This design was run with modified .lib files in place of the original ASAP7 PDK's. Gate delays, capacitances and power were changed (see the excerpt below), so these are not the results of the original ASAP7. The PDK's .lef, .gds and wire RC files are unchanged.

$ cat config.mk
export PLATFORM = asap7
export DESIGN_NAME = if_fetch_queue
export DESIGN_NICKNAME = d
export VERILOG_FILES = /design/src/rtl/if_fetch_queue.sv
export SDC_FILE = /design/constraint.sdc
export NUM_CORES = 1
export LEC_CHECK = 0
export BC_NLDM_LIB_FILES = /design/modified/asap7sc7p5t_AO_RVT_FF_nldm_211120.lib /design/modified/asap7sc7p5t_INVBUF_RVT_FF_nldm_220122.lib /design/modified/asap7sc7p5t_OA_RVT_FF_nldm_211120.lib /design/modified/asap7sc7p5t_SIMPLE_RVT_FF_nldm_211120.lib /design/modified/asap7sc7p5t_SEQ_RVT_FF_nldm_220123.lib
export BUFFER_PORTS_ARGS = -buffer_cell BUFx2_ASAP7_75t_R
export CAP_MARGIN = 10
export CORE_UTILIZATION = 52
export CORNER = BC
export CTS_CLUSTER_DIAMETER = 20
export CTS_CLUSTER_SIZE = 28
export DETAILED_ROUTE_END_ITERATION = 7
export GPL_ROUTABILITY_DRIVEN = 0
export GPL_TIMING_DRIVEN = 0
export PLACE_DENSITY = 0.8
export SYNTH_ARGS = -nofsm -noshare
export SYNTH_HDL_FRONTEND = slang
export SYNTH_SLANG_ARGS = --single-unit
$ cat constraint.sdc
# times in ps, capacitances in fF
create_clock -name clk -period 1320 [get_ports clk]
set_input_delay 132 -clock clk [delete_from_list [all_inputs] [get_ports clk]]
set_output_delay 132 -clock clk [all_outputs]
set_load 1 [all_outputs]
$ cat src/rtl/if_fetch_queue.sv
// Fetch-side request sequencer and instruction queue for the 32I pipeline.
// Issues single-outstanding imem requests and buffers {inst, pc, pc4} for ID.
module if_fetch_queue #(
  parameter int unsigned DEPTH = 2
) (
  input  logic        clk,
  input  logic        reset,
  input  logic        pc_src,
  input  logic [31:0] inst_addr,
  input  logic [31:0] pc4,
  output logic        pc_we,
  output logic [31:0] pc_next,
  output logic        imem_req,
  output logic [31:0] imem_addr,
  input  logic        imem_ack,
  input  logic [31:0] imem_rdata,
  output logic        id_valid,
  input  logic        id_ready,
  output logic [31:0] id_inst,
  output logic [31:0] id_pc,
  output logic [31:0] id_pc4
);

  localparam int unsigned AW = $clog2(DEPTH);
  localparam logic [AW:0] DEPTH_C = (AW+1)'(DEPTH);

  typedef enum logic [1:0] {
    IDLE,
    WAIT,
    DROP
  } state_t;

  state_t        state, state_nxt;
  logic [AW:0]   count;
  logic [AW-1:0] head, tail;
  logic [31:0]   q_inst [DEPTH];
  logic [31:0]   q_pc   [DEPTH];
  logic [31:0]   q_pc4  [DEPTH];
  logic [31:0]   fl_pc, fl_pc4;
  logic          space, issue, push, pop;

  // The in-flight slot is only possible from IDLE, so count alone bounds space;
  // a flush empties the queue before the issue decision.
  assign space    = pc_src ? 1'b1 : (count < DEPTH_C);
  assign id_valid = (count != '0);
  assign pop      = id_valid && id_ready && !pc_src;
  assign id_inst  = q_inst[head];
  assign id_pc    = q_pc[head];
  assign id_pc4   = q_pc4[head];

  always_comb begin
    state_nxt = state;
    issue     = 1'b0;
    push      = 1'b0;
    pc_we     = 1'b0;
    pc_next   = inst_addr;
    imem_req  = 1'b0;
    imem_addr = {inst_addr[31:2], 2'b00};
    case (state)
      IDLE: begin
        if (space) begin
          issue     = 1'b1;
          state_nxt = WAIT;
        end
      end
      WAIT: begin
        if (pc_src) begin
          pc_we     = 1'b1;
          state_nxt = imem_ack ? IDLE : DROP;
        end else if (imem_ack) begin
          push      = 1'b1;
          state_nxt = IDLE;
        end
      end
      DROP: begin
        if (pc_src) pc_we = 1'b1;
        if (imem_ack) state_nxt = IDLE;
      end
      default: state_nxt = IDLE;
    endcase
    if (issue) begin
      imem_req = 1'b1;
      pc_we    = 1'b1;
      pc_next  = pc4;
    end
    if (reset) begin
      issue    = 1'b0;
      push     = 1'b0;
      imem_req = 1'b0;
      pc_we    = 1'b0;
    end
  end

  always_ff @(posedge clk or posedge reset) begin
    if (reset) begin
      state  <= IDLE;
      count  <= '0;
      head   <= '0;
      tail   <= '0;
      fl_pc  <= '0;
      fl_pc4 <= '0;
      for (int unsigned i = 0; i < DEPTH; i++) begin
        q_inst[i] <= '0;
        q_pc[i]   <= '0;
        q_pc4[i]  <= '0;
      end
    end else begin
      state <= state_nxt;
      if (issue) begin
        fl_pc  <= inst_addr;
        fl_pc4 <= pc4;
      end
      if (pc_src) begin
        count <= '0;
        head  <= '0;
        tail  <= '0;
      end else begin
        if (push) begin
          q_inst[tail] <= imem_rdata;
          q_pc[tail]   <= fl_pc;
          q_pc4[tail]  <= fl_pc4;
          tail         <= tail + AW'(1);
        end
        if (pop) head <= head + AW'(1);
        if (push && !pop)      count <= count + (AW+1)'(1);
        else if (pop && !push) count <= count - (AW+1)'(1);
      end
    end
  end

endmodule

$ cat asap7_excerpts/config.mk
# Some lines of asap7/config.mk
# The design's config.mk overrides what is set with ?=.
export DONT_USE_CELLS          = *x1p*_ASAP7* *xp*_ASAP7*
export DONT_USE_CELLS          += SDF* ICG*
export IO_PLACER_H             ?= M4
export IO_PLACER_V             ?= M5
export PLACE_DENSITY ?= 0.60
export MIN_ROUTING_LAYER       ?= M2
export MIN_CLK_ROUTING_LAYER   ?= M4
export MAX_ROUTING_LAYER       ?= M7
$ cat asap7_excerpts/tech.lef
# Some lines of asap7/lef/asap7_tech_1x_201209.lef
LAYER M1
  TYPE ROUTING ;
  DIRECTION VERTICAL ;
  PITCH 0.036 ;
  WIDTH 0.018 ;
END M1
LAYER M2
  TYPE ROUTING ;
  DIRECTION HORIZONTAL ;
  WIDTH 0.018 ;
  PITCH 0.045 0.036 ;
END M2
LAYER M3
  TYPE ROUTING ;
  DIRECTION VERTICAL ;
  PITCH 0.036 ;
  WIDTH 0.018 ;
END M3
LAYER M4
  TYPE ROUTING ;
  DIRECTION HORIZONTAL ;
  PITCH 0.048 ;
  WIDTH 0.024 ;
END M4
LAYER M5
  TYPE ROUTING ;
  DIRECTION VERTICAL ;
  PITCH 0.048 ;
  WIDTH 0.024 ;
END M5
LAYER M6
  TYPE ROUTING ;
  DIRECTION HORIZONTAL ;
  PITCH 0.064 ;
  WIDTH 0.032 ;
END M6
LAYER M7
  TYPE ROUTING ;
  DIRECTION VERTICAL ;
  PITCH 0.064 ;
  WIDTH 0.032 ;
  TYPE ROUTING ;
  DIRECTION VERTICAL ;
END M7
# Some lines of asap7/lef/asap7sc7p5t_28_R_1x_220121a.lef
SITE asap7sc7p5t
  CLASS CORE ;
  SIZE 0.054 BY 0.270 ;
END asap7sc7p5t
$ cat asap7_excerpts/setRC.tcl
# Some lines of asap7/setRC.tcl
# Resistance in kohm and capacitance in fF, per um of wire. Final timing uses extracted values instead.
set_layer_rc -layer M2 -resistance 4.62311E-02 -capacitance 1.84542E-01
set_layer_rc -layer M3 -resistance 3.63251E-02 -capacitance 1.53955E-01
set_layer_rc -layer M4 -resistance 2.03083E-02 -capacitance 1.89434E-01
set_layer_rc -layer M5 -resistance 1.93005E-02 -capacitance 1.71593E-01
set_layer_rc -layer M6 -resistance 1.18619E-02 -capacitance 1.76146E-01
set_layer_rc -layer M7 -resistance 1.25311E-02 -capacitance 1.47030E-01
set_wire_rc -signal -resistance 3.23151E-02 -capacitance 1.73323E-01
set_wire_rc -clock -resistance 5.13971E-02 -capacitance 1.44549E-01
$ cat asap7_excerpts/modified/cells.lib
/* Modified .lib (not the original ASAP7 values) */
/* Excerpt of the modified library that the flow read. Cells: for some kinds of gate, the type with
   the most instances after synthesis of run 1. It also covers part of the worst setup path after
   layout of run 1. Some of that path's arcs have their delay table, with only the index points near
   the path's slews and loads. Further tables are examples, with their first few index points only.
   Units and nominal conditions, the same in each file, are given once. Other cells, attributes and
   tables are omitted. */
/* /design/modified/asap7sc7p5t_AO_RVT_FF_nldm_211120.lib (modified) */
library (asap7sc7p5t_AO_RVT_FF_nldm_211120) {
  delay_model : table_lookup;
  capacitive_load_unit (1,ff);
  leakage_power_unit : "1pW";
  time_unit : "1ps";
  voltage_unit : "1V";
  input_threshold_pct_fall : 50;
  input_threshold_pct_rise : 50;
  nom_voltage : 0.77;
  output_threshold_pct_fall : 50;
  output_threshold_pct_rise : 50;
  slew_lower_threshold_pct_fall : 10;
  slew_lower_threshold_pct_rise : 10;
  slew_upper_threshold_pct_fall : 90;
  slew_upper_threshold_pct_rise : 90;
  lu_table_template (delay_template_7x7_x1) {
    variable_1 : input_net_transition;
    variable_2 : total_output_net_capacitance;
  }
  cell (AOI21x1_ASAP7_75t_R) {
    area : 0.11664;
    leakage_power () {
      value : 143.003;
    }
    pin (Y) {
      direction : output;
      function : "(!A1 * !B) + (!A2 * !B)";
      timing () {
        related_pin : "A1";
        timing_sense : negative_unate;
        timing_type : combinational;
        cell_rise (delay_template_7x7_x1) {
          index_1 ("5, 10, 20");
          index_2 ("0.36, 0.72");
          values ( \
            "6.68432, 7.84489", \
            "7.73735, 9.02756", \
            "9.17808, 10.6637" \
          );
        }
      }
    }
    pin (A1) {
      direction : input;
      capacitance : 0.967036;
      rise_capacitance : 0.954158;
      fall_capacitance : 0.967036;
    }
    pin (A2) {
      direction : input;
      capacitance : 0.850021;
      rise_capacitance : 0.849295;
      fall_capacitance : 0.850021;
    }
    pin (B) {
      direction : input;
      capacitance : 0.968464;
      rise_capacitance : 0.968464;
      fall_capacitance : 0.966521;
    }
  }
}
/* /design/modified/asap7sc7p5t_INVBUF_RVT_FF_nldm_220122.lib (modified) */
library (asap7sc7p5t_INVBUF_RVT_FF_nldm_211120) {
  lu_table_template (delay_template_7x7_x1) {
    variable_1 : input_net_transition;
    variable_2 : total_output_net_capacitance;
  }
  cell (BUFx16f_ASAP7_75t_R) {
    area : 0.32076;
    pin (Y) {
      direction : output;
      function : "A";
      timing () {
        related_pin : "A";
        timing_sense : positive_unate;
        timing_type : combinational;
        cell_fall (delay_template_7x7_x1) {
          index_1 ("40, 80");
          index_2 ("46.08, 92.16");
          values ( \
            "62.8011, 78.6547", \
            "77.241, 93.3435" \
          );
        }
      }
    }
    pin (A) {
      direction : input;
      capacitance : 2.41568;
      rise_capacitance : 2.41533;
      fall_capacitance : 2.41568;
    }
  }
  cell (BUFx2_ASAP7_75t_R) {
    area : 0.0729;
    leakage_power () {
      value : 140.905;
    }
    pin (Y) {
      direction : output;
      function : "A";
      timing () {
        related_pin : "A";
        timing_sense : positive_unate;
        timing_type : combinational;
        cell_rise (delay_template_7x7_x1) {
          index_1 ("5, 10, 20, 40, 80, 160");
          index_2 ("1.44, 2.88, 5.76, 11.52");
          values ( \
            "24.6394, 29.0799, 36.954, 51.8532", \
            "27.6, 32.0292, 39.9082, 54.8047", \
            "32.8468, 37.2484, 45.1073, 60.0017", \
            "39.97, 44.5133, 52.3981, 67.4346", \
            "49.1595, 53.9549, 62.0241, 76.9492", \
            "60.8118, 66.0442, 74.5098, 89.4234" \
          );
        }
        cell_fall (delay_template_7x7_x1) {
          index_1 ("10, 20");
          index_2 ("1.44, 2.88");
          values ( \
            "28.8634, 33.1106", \
            "34.8645, 39.1284" \
          );
        }
      }
    }
    pin (A) {
      direction : input;
      capacitance : 0.536649;
      rise_capacitance : 0.536649;
      fall_capacitance : 0.536337;
    }
  }
  cell (INVx1_ASAP7_75t_R) {
    area : 0.04374;
    leakage_power () {
      value : 72.7341;
    }
    pin (Y) {
      direction : output;
      function : "!A";
      timing () {
        related_pin : "A";
        timing_sense : negative_unate;
        timing_type : combinational;
        cell_fall (delay_template_7x7_x1) {
          index_1 ("40, 80, 160");
          index_2 ("0.72, 1.44");
          values ( \
            "13.4655, 18.744", \
            "16.7128, 23.796", \
            "20.2231, 29.6711" \
          );
        }
      }
    }
    pin (A) {
      direction : input;
      capacitance : 0.533298;
      rise_capacitance : 0.533269;
      fall_capacitance : 0.533298;
    }
  }
  cell (INVx6_ASAP7_75t_R) {
    area : 0.11664;
    pin (Y) {
      direction : output;
      function : "!A";
      timing () {
        related_pin : "A";
        timing_sense : negative_unate;
        timing_type : combinational;
        cell_fall (delay_template_7x7_x1) {
          index_1 ("20, 40, 80");
          index_2 ("11.52, 23.04, 46.08, 92.16");
          values ( \
            "16.828, 24.372, 37.5657, 63.7361", \
            "21.5309, 31.4706, 46.6701, 72.6866", \
            "27.3462, 40.6967, 60.6807, 91.1866" \
          );
        }
      }
    }
    pin (A) {
      direction : input;
      capacitance : 3.01589;
      rise_capacitance : 3.01589;
      fall_capacitance : 3.01412;
    }
  }
}
/* /design/modified/asap7sc7p5t_OA_RVT_FF_nldm_211120.lib (modified) */
library (asap7sc7p5t_OA_RVT_FF_nldm_211120) {
  lu_table_template (delay_template_7x7_x1) {
    variable_1 : input_net_transition;
    variable_2 : total_output_net_capacitance;
  }
  power_lut_template (power_template_7x7_x1) {
    variable_1 : input_transition_time;
    variable_2 : total_output_net_capacitance;
  }
  cell (OA21x2_ASAP7_75t_R) {
    area : 0.10206;
    leakage_power () {
      value : 215.475;
    }
    pin (Y) {
      direction : output;
      function : "(A1 * B) + (A2 * B)";
      timing () {
        related_pin : "A1";
        timing_sense : positive_unate;
        timing_type : combinational;
        cell_rise (delay_template_7x7_x1) {
          index_1 ("5, 10");
          index_2 ("1.44, 2.88, 5.76");
          values ( \
            "21.4609, 24.9333, 30.8811", \
            "23.4663, 26.9394, 32.8826" \
          );
        }
      }
      internal_power () {
        related_pin : "B";
        when : "(!A1 * A2)";
        rise_power (power_template_7x7_x1) {
          index_1 ("5, 10");
          index_2 ("1.44, 2.88, 5.76");
          values ( \
            "0.165825, 0.173499, 0.182051", \
            "0.161319, 0.168484, 0.17749" \
          );
        }
      }
    }
    pin (A1) {
      direction : input;
      capacitance : 0.674009;
      rise_capacitance : 0.665031;
      fall_capacitance : 0.674009;
    }
    pin (A2) {
      direction : input;
      capacitance : 0.706854;
      rise_capacitance : 0.706854;
      fall_capacitance : 0.706779;
    }
    pin (B) {
      direction : input;
      capacitance : 0.69359;
      rise_capacitance : 0.69359;
      fall_capacitance : 0.685885;
    }
  }
}
/* /design/modified/asap7sc7p5t_SIMPLE_RVT_FF_nldm_211120.lib (modified) */
library (asap7sc7p5t_SIMPLE_RVT_FF_nldm_250407) {
  lu_table_template (delay_template_7x7) {
    variable_1 : input_net_transition;
    variable_2 : total_output_net_capacitance;
  }
  power_lut_template (power_template_7x7) {
    variable_1 : input_transition_time;
    variable_2 : total_output_net_capacitance;
  }
  cell (AND2x2_ASAP7_75t_R) {
    area : 0.08748;
    cell_leakage_power : 145.309;
    leakage_power () {
      value : 145.309;
    }
    pin (Y) {
      direction : output;
      function : "(A * B)";
      timing () {
        related_pin : "A";
        timing_sense : positive_unate;
        timing_type : combinational;
        cell_rise (delay_template_7x7) {
          index_1 ("5, 10, 20");
          index_2 ("1.44, 2.88");
          values ( \
            "21.5499, 25.2399", \
            "22.9883, 26.6748", \
            "25.5554, 29.2614" \
          );
        }
      }
    }
    pin (A) {
      direction : input;
      capacitance : 0.52594;
      rise_capacitance : 0.52594;
      fall_capacitance : 0.515439;
    }
    pin (B) {
      direction : input;
      capacitance : 0.53662;
      rise_capacitance : 0.535809;
      fall_capacitance : 0.53662;
    }
  }
  cell (NAND2x1_ASAP7_75t_R) {
    area : 0.08748;
    cell_leakage_power : 116.836;
    leakage_power () {
      value : 116.836;
    }
    pin (Y) {
      direction : output;
      function : "(!A) + (!B)";
      internal_power () {
        related_pin : "B";
        rise_power (power_template_7x7) {
          index_1 ("5, 10, 20");
          index_2 ("0.72, 1.44, 2.88");
          values ( \
            "0.157985, 0.172729, 0.186219", \
            "0.144092, 0.156883, 0.171762", \
            "0.13918, 0.146832, 0.157099" \
          );
        }
      }
    }
    pin (A) {
      direction : input;
      capacitance : 1.15451;
      rise_capacitance : 1.15451;
      fall_capacitance : 1.11848;
    }
    pin (B) {
      direction : input;
      capacitance : 1.15619;
      rise_capacitance : 1.15447;
      fall_capacitance : 1.15619;
    }
  }
  cell (NAND3x1_ASAP7_75t_R) {
    area : 0.16038;
    pin (Y) {
      direction : output;
      function : "(!A) + (!B) + (!C)";
      timing () {
        related_pin : "B";
        timing_sense : negative_unate;
        timing_type : combinational;
        cell_rise (delay_template_7x7) {
          index_1 ("40, 80, 160");
          index_2 ("0.72, 1.44, 2.88");
          values ( \
            "23.7129, 27.4477, 33.9178", \
            "32.5375, 37.3235, 45.8552", \
            "46.238, 52.4644, 63.3862" \
          );
        }
      }
    }
    pin (A) {
      direction : input;
      capacitance : 1.52013;
      rise_capacitance : 1.51541;
      fall_capacitance : 1.52013;
    }
    pin (B) {
      direction : input;
      capacitance : 1.4787;
      rise_capacitance : 1.4787;
      fall_capacitance : 1.43068;
    }
    pin (C) {
      direction : input;
      capacitance : 1.42675;
      rise_capacitance : 1.42675;
      fall_capacitance : 1.37357;
    }
  }
  cell (NOR2x1_ASAP7_75t_R) {
    area : 0.08748;
    cell_leakage_power : 96.3331;
    leakage_power () {
      value : 96.3331;
    }
    pin (Y) {
      direction : output;
      function : "(!A * !B)";
      timing () {
        related_pin : "A";
        timing_sense : negative_unate;
        timing_type : combinational;
        cell_rise (delay_template_7x7) {
          index_1 ("5, 10");
          index_2 ("0.72, 1.44, 2.88");
          values ( \
            "11.9441, 15.2695, 21.7737", \
            "14.0895, 17.5211, 24.0578" \
          );
        }
      }
    }
    pin (A) {
      direction : input;
      capacitance : 1.19838;
      rise_capacitance : 1.15803;
      fall_capacitance : 1.19838;
    }
    pin (B) {
      direction : input;
      capacitance : 1.21461;
      rise_capacitance : 1.21461;
      fall_capacitance : 1.21245;
    }
  }
  cell (OR2x2_ASAP7_75t_R) {
    area : 0.08748;
    cell_leakage_power : 164.47;
    leakage_power () {
      value : 164.47;
    }
    pin (Y) {
      direction : output;
      function : "(A) + (B)";
      timing () {
        related_pin : "A";
        timing_sense : positive_unate;
        timing_type : combinational;
        cell_rise (delay_template_7x7) {
          index_1 ("5, 10");
          index_2 ("1.44, 2.88");
          values ( \
            "27.9961, 32.6124", \
            "31.055, 35.6595" \
          );
        }
      }
    }
    pin (A) {
      direction : input;
      capacitance : 0.602825;
      rise_capacitance : 0.589587;
      fall_capacitance : 0.602825;
    }
    pin (B) {
      direction : input;
      capacitance : 0.600644;
      rise_capacitance : 0.600644;
      fall_capacitance : 0.600045;
    }
  }
  cell (TIEHIx1_ASAP7_75t_R) {
    area : 0.04374;
    cell_leakage_power : 1.36646;
    leakage_power () {
      value : 1.36646;
    }
    pin (H) {
      direction : output;
      function : "1";
    }
  }
  cell (XNOR2x2_ASAP7_75t_R) {
    area : 0.16038;
    cell_leakage_power : 432.222;
    leakage_power () {
      value : 432.222;
    }
    pin (Y) {
      direction : output;
      function : "(A * B) + (!A * !B)";
      timing () {
        related_pin : "A";
        timing_sense : non_unate;
        timing_type : combinational;
        cell_rise (delay_template_7x7) {
          index_1 ("5, 10");
          index_2 ("1.44, 2.88");
          values ( \
            "24.8824, 27.6032", \
            "26.2688, 28.9962" \
          );
        }
      }
    }
    pin (A) {
      direction : input;
      capacitance : 0.844147;
      rise_capacitance : 0.839147;
      fall_capacitance : 0.844147;
    }
    pin (B) {
      direction : input;
      capacitance : 0.791185;
      rise_capacitance : 0.791185;
      fall_capacitance : 0.716209;
    }
  }
}
/* /design/modified/asap7sc7p5t_SEQ_RVT_FF_nldm_220123.lib (modified) */
library (asap7sc7p5t_SEQ_RVT_FF_nldm_220123) {
  lu_table_template (delay_template_7x7) {
    variable_1 : input_net_transition;
    variable_2 : total_output_net_capacitance;
  }
  power_lut_template (passive_power_template_7x1) {
    variable_1 : input_transition_time;
  }
  cell (DFFASRHQNx1_ASAP7_75t_R) {
    area : 0.37908;
    leakage_power () {
      value : 350.835;
    }
    pin (QN) {
      direction : output;
      function : "IQN";
      timing () {
        related_pin : "CLK";
        timing_sense : non_unate;
        timing_type : rising_edge;
        cell_rise (delay_template_7x7) {
          index_1 ("5, 10, 20");
          index_2 ("0.72, 1.44");
          values ( \
            "66.499, 72.8564", \
            "69.2262, 75.6018", \
            "74.1002, 80.4766" \
          );
        }
      }
    }
    pin (CLK) {
      direction : input;
      capacitance : 0.538373;
      rise_capacitance : 0.538373;
      fall_capacitance : 0.538165;
      internal_power () {
        when : "(!D * !RESETN * !SETN * !QN)";
        rise_power (passive_power_template_7x1) {
          index_1 ("5, 10, 20");
          values ( \
            "0.197355, 0.194499, 0.191733" \
          );
        }
      }
    }
    pin (D) {
      direction : input;
      capacitance : 0.667069;
      rise_capacitance : 0.667069;
      fall_capacitance : 0.663947;
    }
    pin (RESETN) {
      direction : input;
      capacitance : 0.859113;
      rise_capacitance : 0.859113;
      fall_capacitance : 0.856324;
    }
    pin (SETN) {
      direction : input;
      capacitance : 1.24597;
      rise_capacitance : 1.24346;
      fall_capacitance : 1.24597;
    }
    ff (IQN,IQNN) {
      clear : "!SETN";
      clocked_on : "CLK";
      next_state : "!D";
      preset : "!RESETN";
    }
  }
}
# results with the modified .lib
The excerpt's cells in the synthesized netlist of run 1 --
Instances and area:
- OA21x2 | count 292, total area 29.802 um^2
- DFFASRHQNx1 | count 262, total area 99.319 um^2
- NAND2x1 | count 262, total area 22.920 um^2
- INVx1 | count 103, total area 4.505 um^2
- BUFx2 | count 100, total area 7.290 um^2
- AND2x2 | count 67, total area 5.861 um^2
- AOI21x1 | count 66, total area 7.698 um^2
- OR2x2 | count 34, total area 2.974 um^2
- NAND3x1 | count 1, total area 0.160 um^2
- XNOR2x2 | count 1, total area 0.160 um^2
- NOR2x1 | count 1, total area 0.087 um^2
- TIEHIx1 | count 1, total area 0.044 um^2
- types not in the excerpt (13) | count 101, total area 9.200 um^2
- total | count 1291, total area 190.021 um^2

Slew, load and delay along the final worst setup path of run 1 --
Loads are pin plus wire capacitance. Wire resistance can move a delay away from a plain table lookup.
Launch: path kind input to output, arrival at the input port 132.0 ps
Arcs:
- BUFx2 | timing arc A to Y, transitions rise to rise, wire delay to the input 0.1 ps, slew at the input 0.4 ps, output load 1.13 fF, cell delay 20.9 ps
- BUFx2 | timing arc A to Y, transitions rise to rise, wire delay to the input 0.2 ps, slew at the input 12.7 ps, output load 5.23 fF, cell delay 39.6 ps
- INVx6 | timing arc A to Y, transitions rise to fall, wire delay to the input 0.5 ps, slew at the input 36.5 ps, output load 32.48 fF, cell delay 32.2 ps
- BUFx16f | timing arc A to Y, transitions fall to fall, wire delay to the input 1.9 ps, slew at the input 57.8 ps, output load 55.75 fF, cell delay 59.7 ps
- BUFx16f | timing arc A to Y, transitions fall to fall, wire delay to the input 8.7 ps, slew at the input 63.0 ps, output load 64.24 fF, cell delay 62.2 ps
- NAND3x1 | timing arc B to Y, transitions fall to rise, wire delay to the input 26.7 ps, slew at the input 107.3 ps, output load 2.00 fF, cell delay 46.1 ps
- BUFx3 | timing arc A to Y, transitions rise to rise, wire delay to the input 0.1 ps, slew at the input 47.7 ps, output load 13.40 fF, cell delay 59.8 ps
- BUFx2 | timing arc A to Y, transitions rise to rise, wire delay to the input 2.8 ps, slew at the input 62.0 ps, output load 8.97 fF, cell delay 65.0 ps
- INVx1 | timing arc A to Y, transitions rise to fall, wire delay to the input 1.5 ps, slew at the input 61.3 ps, output load 0.58 fF, cell delay 14.0 ps
- BUFx2 | timing arc A to Y, transitions fall to fall, wire delay to the input 0.0 ps, slew at the input 19.2 ps, output load 1.36 fF, cell delay 34.1 ps
End of the path: arrival time 608.4 ps, data required time 1188.0 ps, setup slack 579.6 ps

# results with the modified .lib
==> results of run 1 <==
==> cell families (layout without fill, tap and decap cells) <==
logic type | Yosys count | after routing | synth area share (%)
AND/OR/NAND/NOR | 407 | 407 | 18.9
AO/OA/AOI/OAI | 394 | 394 | 21.4
flip-flops | 262 | 262 | 52.3
buffers and inverters | 225 | 543 | 7.30
other | 2 | 264 | 0.0460
XOR/XNOR | 1 | 1 | 0.0844
==> state kept, by name (all words and copies together), names as in the netlist <==
name / cells
count: 2
fl_pc: 32
fl_pc4: 32
head: 1
q_inst: 64
q_pc: 64
q_pc4: 64
state: 2
tail: 1
==> metal layers <==
layer | track usage (%) | vias up
M1 | - | 4990
M2 | 29.1 | 7826
M3 | 25.0 | 1207
M4 | 3.95 | 138
M5 | 1.97 | 0
M6 | 0 | 0
M7 | 0 | -
==> timing repair <==
| action | 4_1_cts | 5_1_grt |
|---|---|---|
| hold buffers | 2 | 37 |
| resized for setup | 0 | 0 |
| hold endpoints to repair | 27 | 37 |
==> worst paths after layout <==
| kind | from | end | slack (ps) | depth (start not counted) |
|---|---|---|---|---|
| setup / recovery | reset | imem_req | 580 | 10 |
| setup reg to reg | state[0] | q_pc4[4] | 864 | 7 |
| max in group asynchronous | reset | fl_pc4[22] | 1097 | 5 |
| min in group asynchronous | reset | count[0] | 27 | 3 |
| hold reg to reg | q_pc4[50] | q_pc4[50] | 67 | 1 |
| hold / removal | inst_addr[25] | fl_pc[25] | 6 | 2 |
==> through the flow <==
stage	area, um^2	total power, mW	instances	hold slack, ps	worst slack [ps]
4_1_cts	229	0.972	1974	1.60	592
5_1_grt	231	1.01	2011	-0.351	550
2_1_floorplan	201	0.719	1553	64.0	368
3_3_place_gp	225	0.842	1954	65.6	158
6_report	231	0.974	2011	5.77	580
3_5_place_dp	226	0.847	1958	66.0	623
==> where the power goes <==
group | switching [mW] | internal (mW)
combinational | 0.240 | 0.226
sequential | 0.101 | 0.279
clock | 0.0959 | 0.0322
total | 0.437 | 0.537
==> synth_stat cells <==
| cell | instances |
|---|---|
| AO22x1 | 1 |
| NOR2x1 | 1 |
| AO21x1 | 33 |
| NAND2x1 | 262 |
| OAI21x1 | 2 |
| TIEHIx1 | 1 |
| OA21x2 | 292 |
| INVx1 | 103 |
| AOI21x1 | 66 |
| OR2x2 | 34 |
| TIELOx1 | 1 |
| BUFx6f | 2 |
| BUFx4f | 1 |
| NAND3x1 | 1 |
| OR3x1 | 2 |
| AND3x1 | 33 |
| AND5x1 | 2 |
| BUFx3 | 19 |
| AND4x1 | 2 |
| AND2x2 | 67 |
| XNOR2x2 | 1 |
| BUFx2 | 100 |
| OR4x1 | 1 |
| DFFASRHQNx1 | 262 |
| OR5x1 | 2 |
==> final cells by class <==
type                    count  area [um^2]
flip-flops and latches    262         99.3
well taps                 140         4.08
plain buffers             122         9.36
tie cells                 264         11.5
clock inverters             1        0.554
clock buffers              13         2.06
multi-input cells         802         76.7
inverters                 103         4.58
fillers                  1931          129
repair buffers            304         23.2
==> results.ini, run 1 <==
[detailed_routing]
wl_per_cell_um=2.32
routed.top_layer=M5
wl_m2_um=1550
vias=14200
routed_via_density=7.04
wl_um=4670
dr.pass1.iters=4
wl_m3_um=2300
first_iter_violations=228
route.detailed.drc=0
ant_nets=0
wl_m4_um=707

[worst_hold_path]
hp-class=primary input to flip-flop

[worst_setup_path]
worstSetupStartpointType=primary input
cpMostUsedCell=BUFx2
critPathArrivalTime_ps=608
crit_buf_inv=9
required_ps=1188
critPathMaxFanout=62
path_delay_family=buffers and inverters
end_kind=output pin
crit_type=primary input to output pin
path_cells=BUFx2 > BUFx2 > INVx6 > BUFx16f > BUFx16f > NAND3x1 > BUFx3 > BUFx2 > INVx1 > BUFx2
crit_slowest_cell=BUFx2
slowest_delay_ps=65

[logic_synthesis]
ys_seq_area_share_pct=52.3
syn-instance-count=1291
synth.area.top_cells=DFFASRHQNx1, OA21x2, NAND2x1
synth_cell_types=25
ys_warn_count=1
synth_top_cell_by_area=DFFASRHQNx1
yosys.area.top_type_share_pct=52.3
avgSynthCellArea_um2=0.147
ys_seq_elements=262
syn_area_um2=190

[floorplanning]
core_area_um2=360
die_y_um=21.1
rows=70
die_w_um=21.1
start_util_pct=52.7
ios=264
dieArea_um2=446

[clock_tree]
clock_path_buffers=3
clockRootBuffer=BUFx4
cts_tree=done
insertion_delay_ps=141
cts_sinks=262
postCtsSetupRepairBufs=0
clkTransAtPathRegs_ps=51
htreeDepth=1
numCtsBuffers=13

[grt]
overflow=0
first_global_vias=12400
grt_use_total_pct=12.3
grt_pass1_wl_um=7010
grt_max_degree=78

[sta]
max-slew-margin-rel_pct=52.6
skew_ps=11.4
post-route-period-util_pct=56.1
setup_viol=0
finalSetupTns_ps=0
clock.fmax_mhz=1350
min_period_ps=740
worstMarginPinSlew_ps=152
rsz0062_at_grt=no
hold_violations=0
drv_slew=0

[final_layout]
fin_util_pct=64.2
final_cell_mix=BUFx2, OA21x2, NAND2x1, DFFASRHQNx1, TIEHIx1
fin_nets=1973
diodes=0
final_common_cell=BUFx2
drive_gt1_share_pct=44.6
syn2layout_area_growth_pct=21.8

[place]
port_buffers=261
dpl.hpwl_um=3530

[pwr]
peakVddDrop_uv=1450
power_density_nw_per_um2=4210
p_leak_nw=214

[run]
maxCapViolCount=0

[outcome]
outcome=complete, no violations

No activity file was read; power rests on OpenSTA's default activity.
==> inputs of run 2 (changes only) <==
Clock period 1320 ps to 660 ps, I/O delays scaled along.
# results with the modified .lib
==> results.ini, run 2 (synthesis gave the netlist of run 1 again) <==
[pwr]
power_density_nw_per_um2=8280
peakVddDrop_uv=2440
p_leak_nw=232

[clock_tree]
clockRootBuffer=BUFx4
clock_path_buffers=3
cts_sinks=262
htreeDepth=1
postCtsSetupRepairBufs=0
clkTransAtPathRegs_ps=44
numCtsBuffers=13
insertion_delay_ps=141
cts_tree=done

[worst_setup_path]
slowest_delay_ps=121
path_delay_family=buffers and inverters
reg2reg_depth=9
crit_buf_inv=9
critPathMaxFanout=201
cpMostUsedCell=BUFx2
crit_slowest_cell=NAND3x1
critPathArrivalTime_ps=702
worstSetupPathDepth=10
end_kind=output pin
worstSetupStartpointType=primary input
crit_type=primary input to output pin
required_ps=594
path_cells=BUFx2 > BUFx2 > BUFx2 > INVx11 > BUFx16f > NAND3x1 > BUFx3 > BUFx2 > INVx1 > BUFx2

[final_layout]
instances_no_fill=2266
top_regs=q_inst (64), q_pc4 (64), q_pc (64)
final_common_cell=BUFx2
diodes=0
drive_gt1_share_pct=51.3
final_cell_mix=BUFx2, OA21x2, NAND2x1, DFFASRHQNx1, TIEHIx1
syn2layout_area_growth_pct=31.3
fin_nets=2228
final_area_um2=249

[detailed_routing]
first_iter_violations=398
wl_per_cell_um=2.21
ant_nets=0
wl_um=5000
route.detailed.drc=0
routed_via_density=6.73
dr.pass1.iters=4
vias=15200

[sta]
rsz0062_at_grt=no
finalSetupTns_ps=-108
skew_ps=9.56
worstMarginPinSlew_ps=716
clock.fmax_mhz=1300
setup_viol=1
post-route-period-util_pct=116
hold_violations=0
max-slew-margin-rel_pct=-124
drv_slew=188
fin_hold_ws_ps=5.02
fin_ws_ps=-108
min_period_ps=768

[floorplanning]
rows=70
dieArea_um2=446
core_area_um2=360
ios=264
start_util_pct=52.7
die_y_um=21.1
die_w_um=21.1

[worst_hold_path]
holdPathStages=4
hp-class=primary input to flip-flop

[place]
post_dp_cell_area_um2=225
dpl.hpwl_um=3510
port_buffers=261
dp_cells=1956

[grt]
first_global_vias=14100
grt_max_degree=121
grt_use_total_pct=13.4
grt_pass1_wl_um=7720
overflow=0

[run]
maxCapViolCount=0

[outcome]
violations=max-slew violations, negative setup slack
outcome=finished with violations

run 2: cell types whose count changed in the layout (fill, tap and decap cells not counted), sizes merged:
cell	delta
BUF	+255
run 2: timing repair:
| action | in CTS | in global routing |
|---|---|---|
| hold buffers | 293 | 4 |
| hold endpoints to repair | 176 | 4 |
| setup endpoints to repair | 0 | 1 |
run 2: cell type report:
class / instances / area, um^2
tie: 264 / 11.5
timing repair buffer: 559 / 41.1
clock buffer: 13 / 2.06
fill: 1822 / 111
buffer: 122 / 9.36
sequential: 262 / 99.3
tap: 140 / 4.08
multi-input combinational: 802 / 76.7
clock inverter: 1 / 0.554
inverter: 103 / 4.65
run 2: final timing paths:
kind,start,to,slack [ps]
setup / recovery,reset,imem_req,-108
min in group asynchronous,reset,tail,25
setup reg to reg,count[1],fl_pc4[0],198
max in group asynchronous,reset,q_inst[22],439
hold / removal,inst_addr[3],fl_pc[3],5
hold reg to reg,q_pc4[46],q_pc4[46],67
run 2: report_power, final:
| part | switching (mW) | total [mW] | leakage (nW) | internal, mW |
|---|---|---|---|---|
| Sequential | 0.204 | 0.765 | 56.4 | 0.561 |
| Clock | 0.192 | 0.256 | 3.58 | 0.0644 |
| Combinational | 0.518 | 1.04 | 172 | 0.526 |
run 2: worst register-to-register path: stages, from the launching register on:
cell and delay (ps):
DFFASRHQNx1 81, BUFx2 47, OA21x2 34, BUFx2 43, NAND3x1 18, BUFx3 73, BUFx2 68, NAND2x1 25
OA21x2 26, BUFx2 27
run 2: per-stage QoR:
stage                     total power [mW]  worst slack, ps  util (%)
after floorplan                       1.43             81.4         -
after global placement                1.68            -66.1      62.4
after detailed placement              1.69            -8.19      62.6
after CTS                             2.05             17.8      69.3
after global routing                  2.15             6.12      69.2
final                                 2.07             -108      69.2
run 2: per-layer routing:
metal	routed length [um]	share of wire, %	vias to the layer above	GRT usage (%)
M1	-	-	5500	-
M2	1600	32	8340	31.3
M3	2500	50	1260	28.0
M4	753	15	142	3.97
M5	139	2.8	0	2.43
M6	0	0	0	0
M7	0	0	-	0
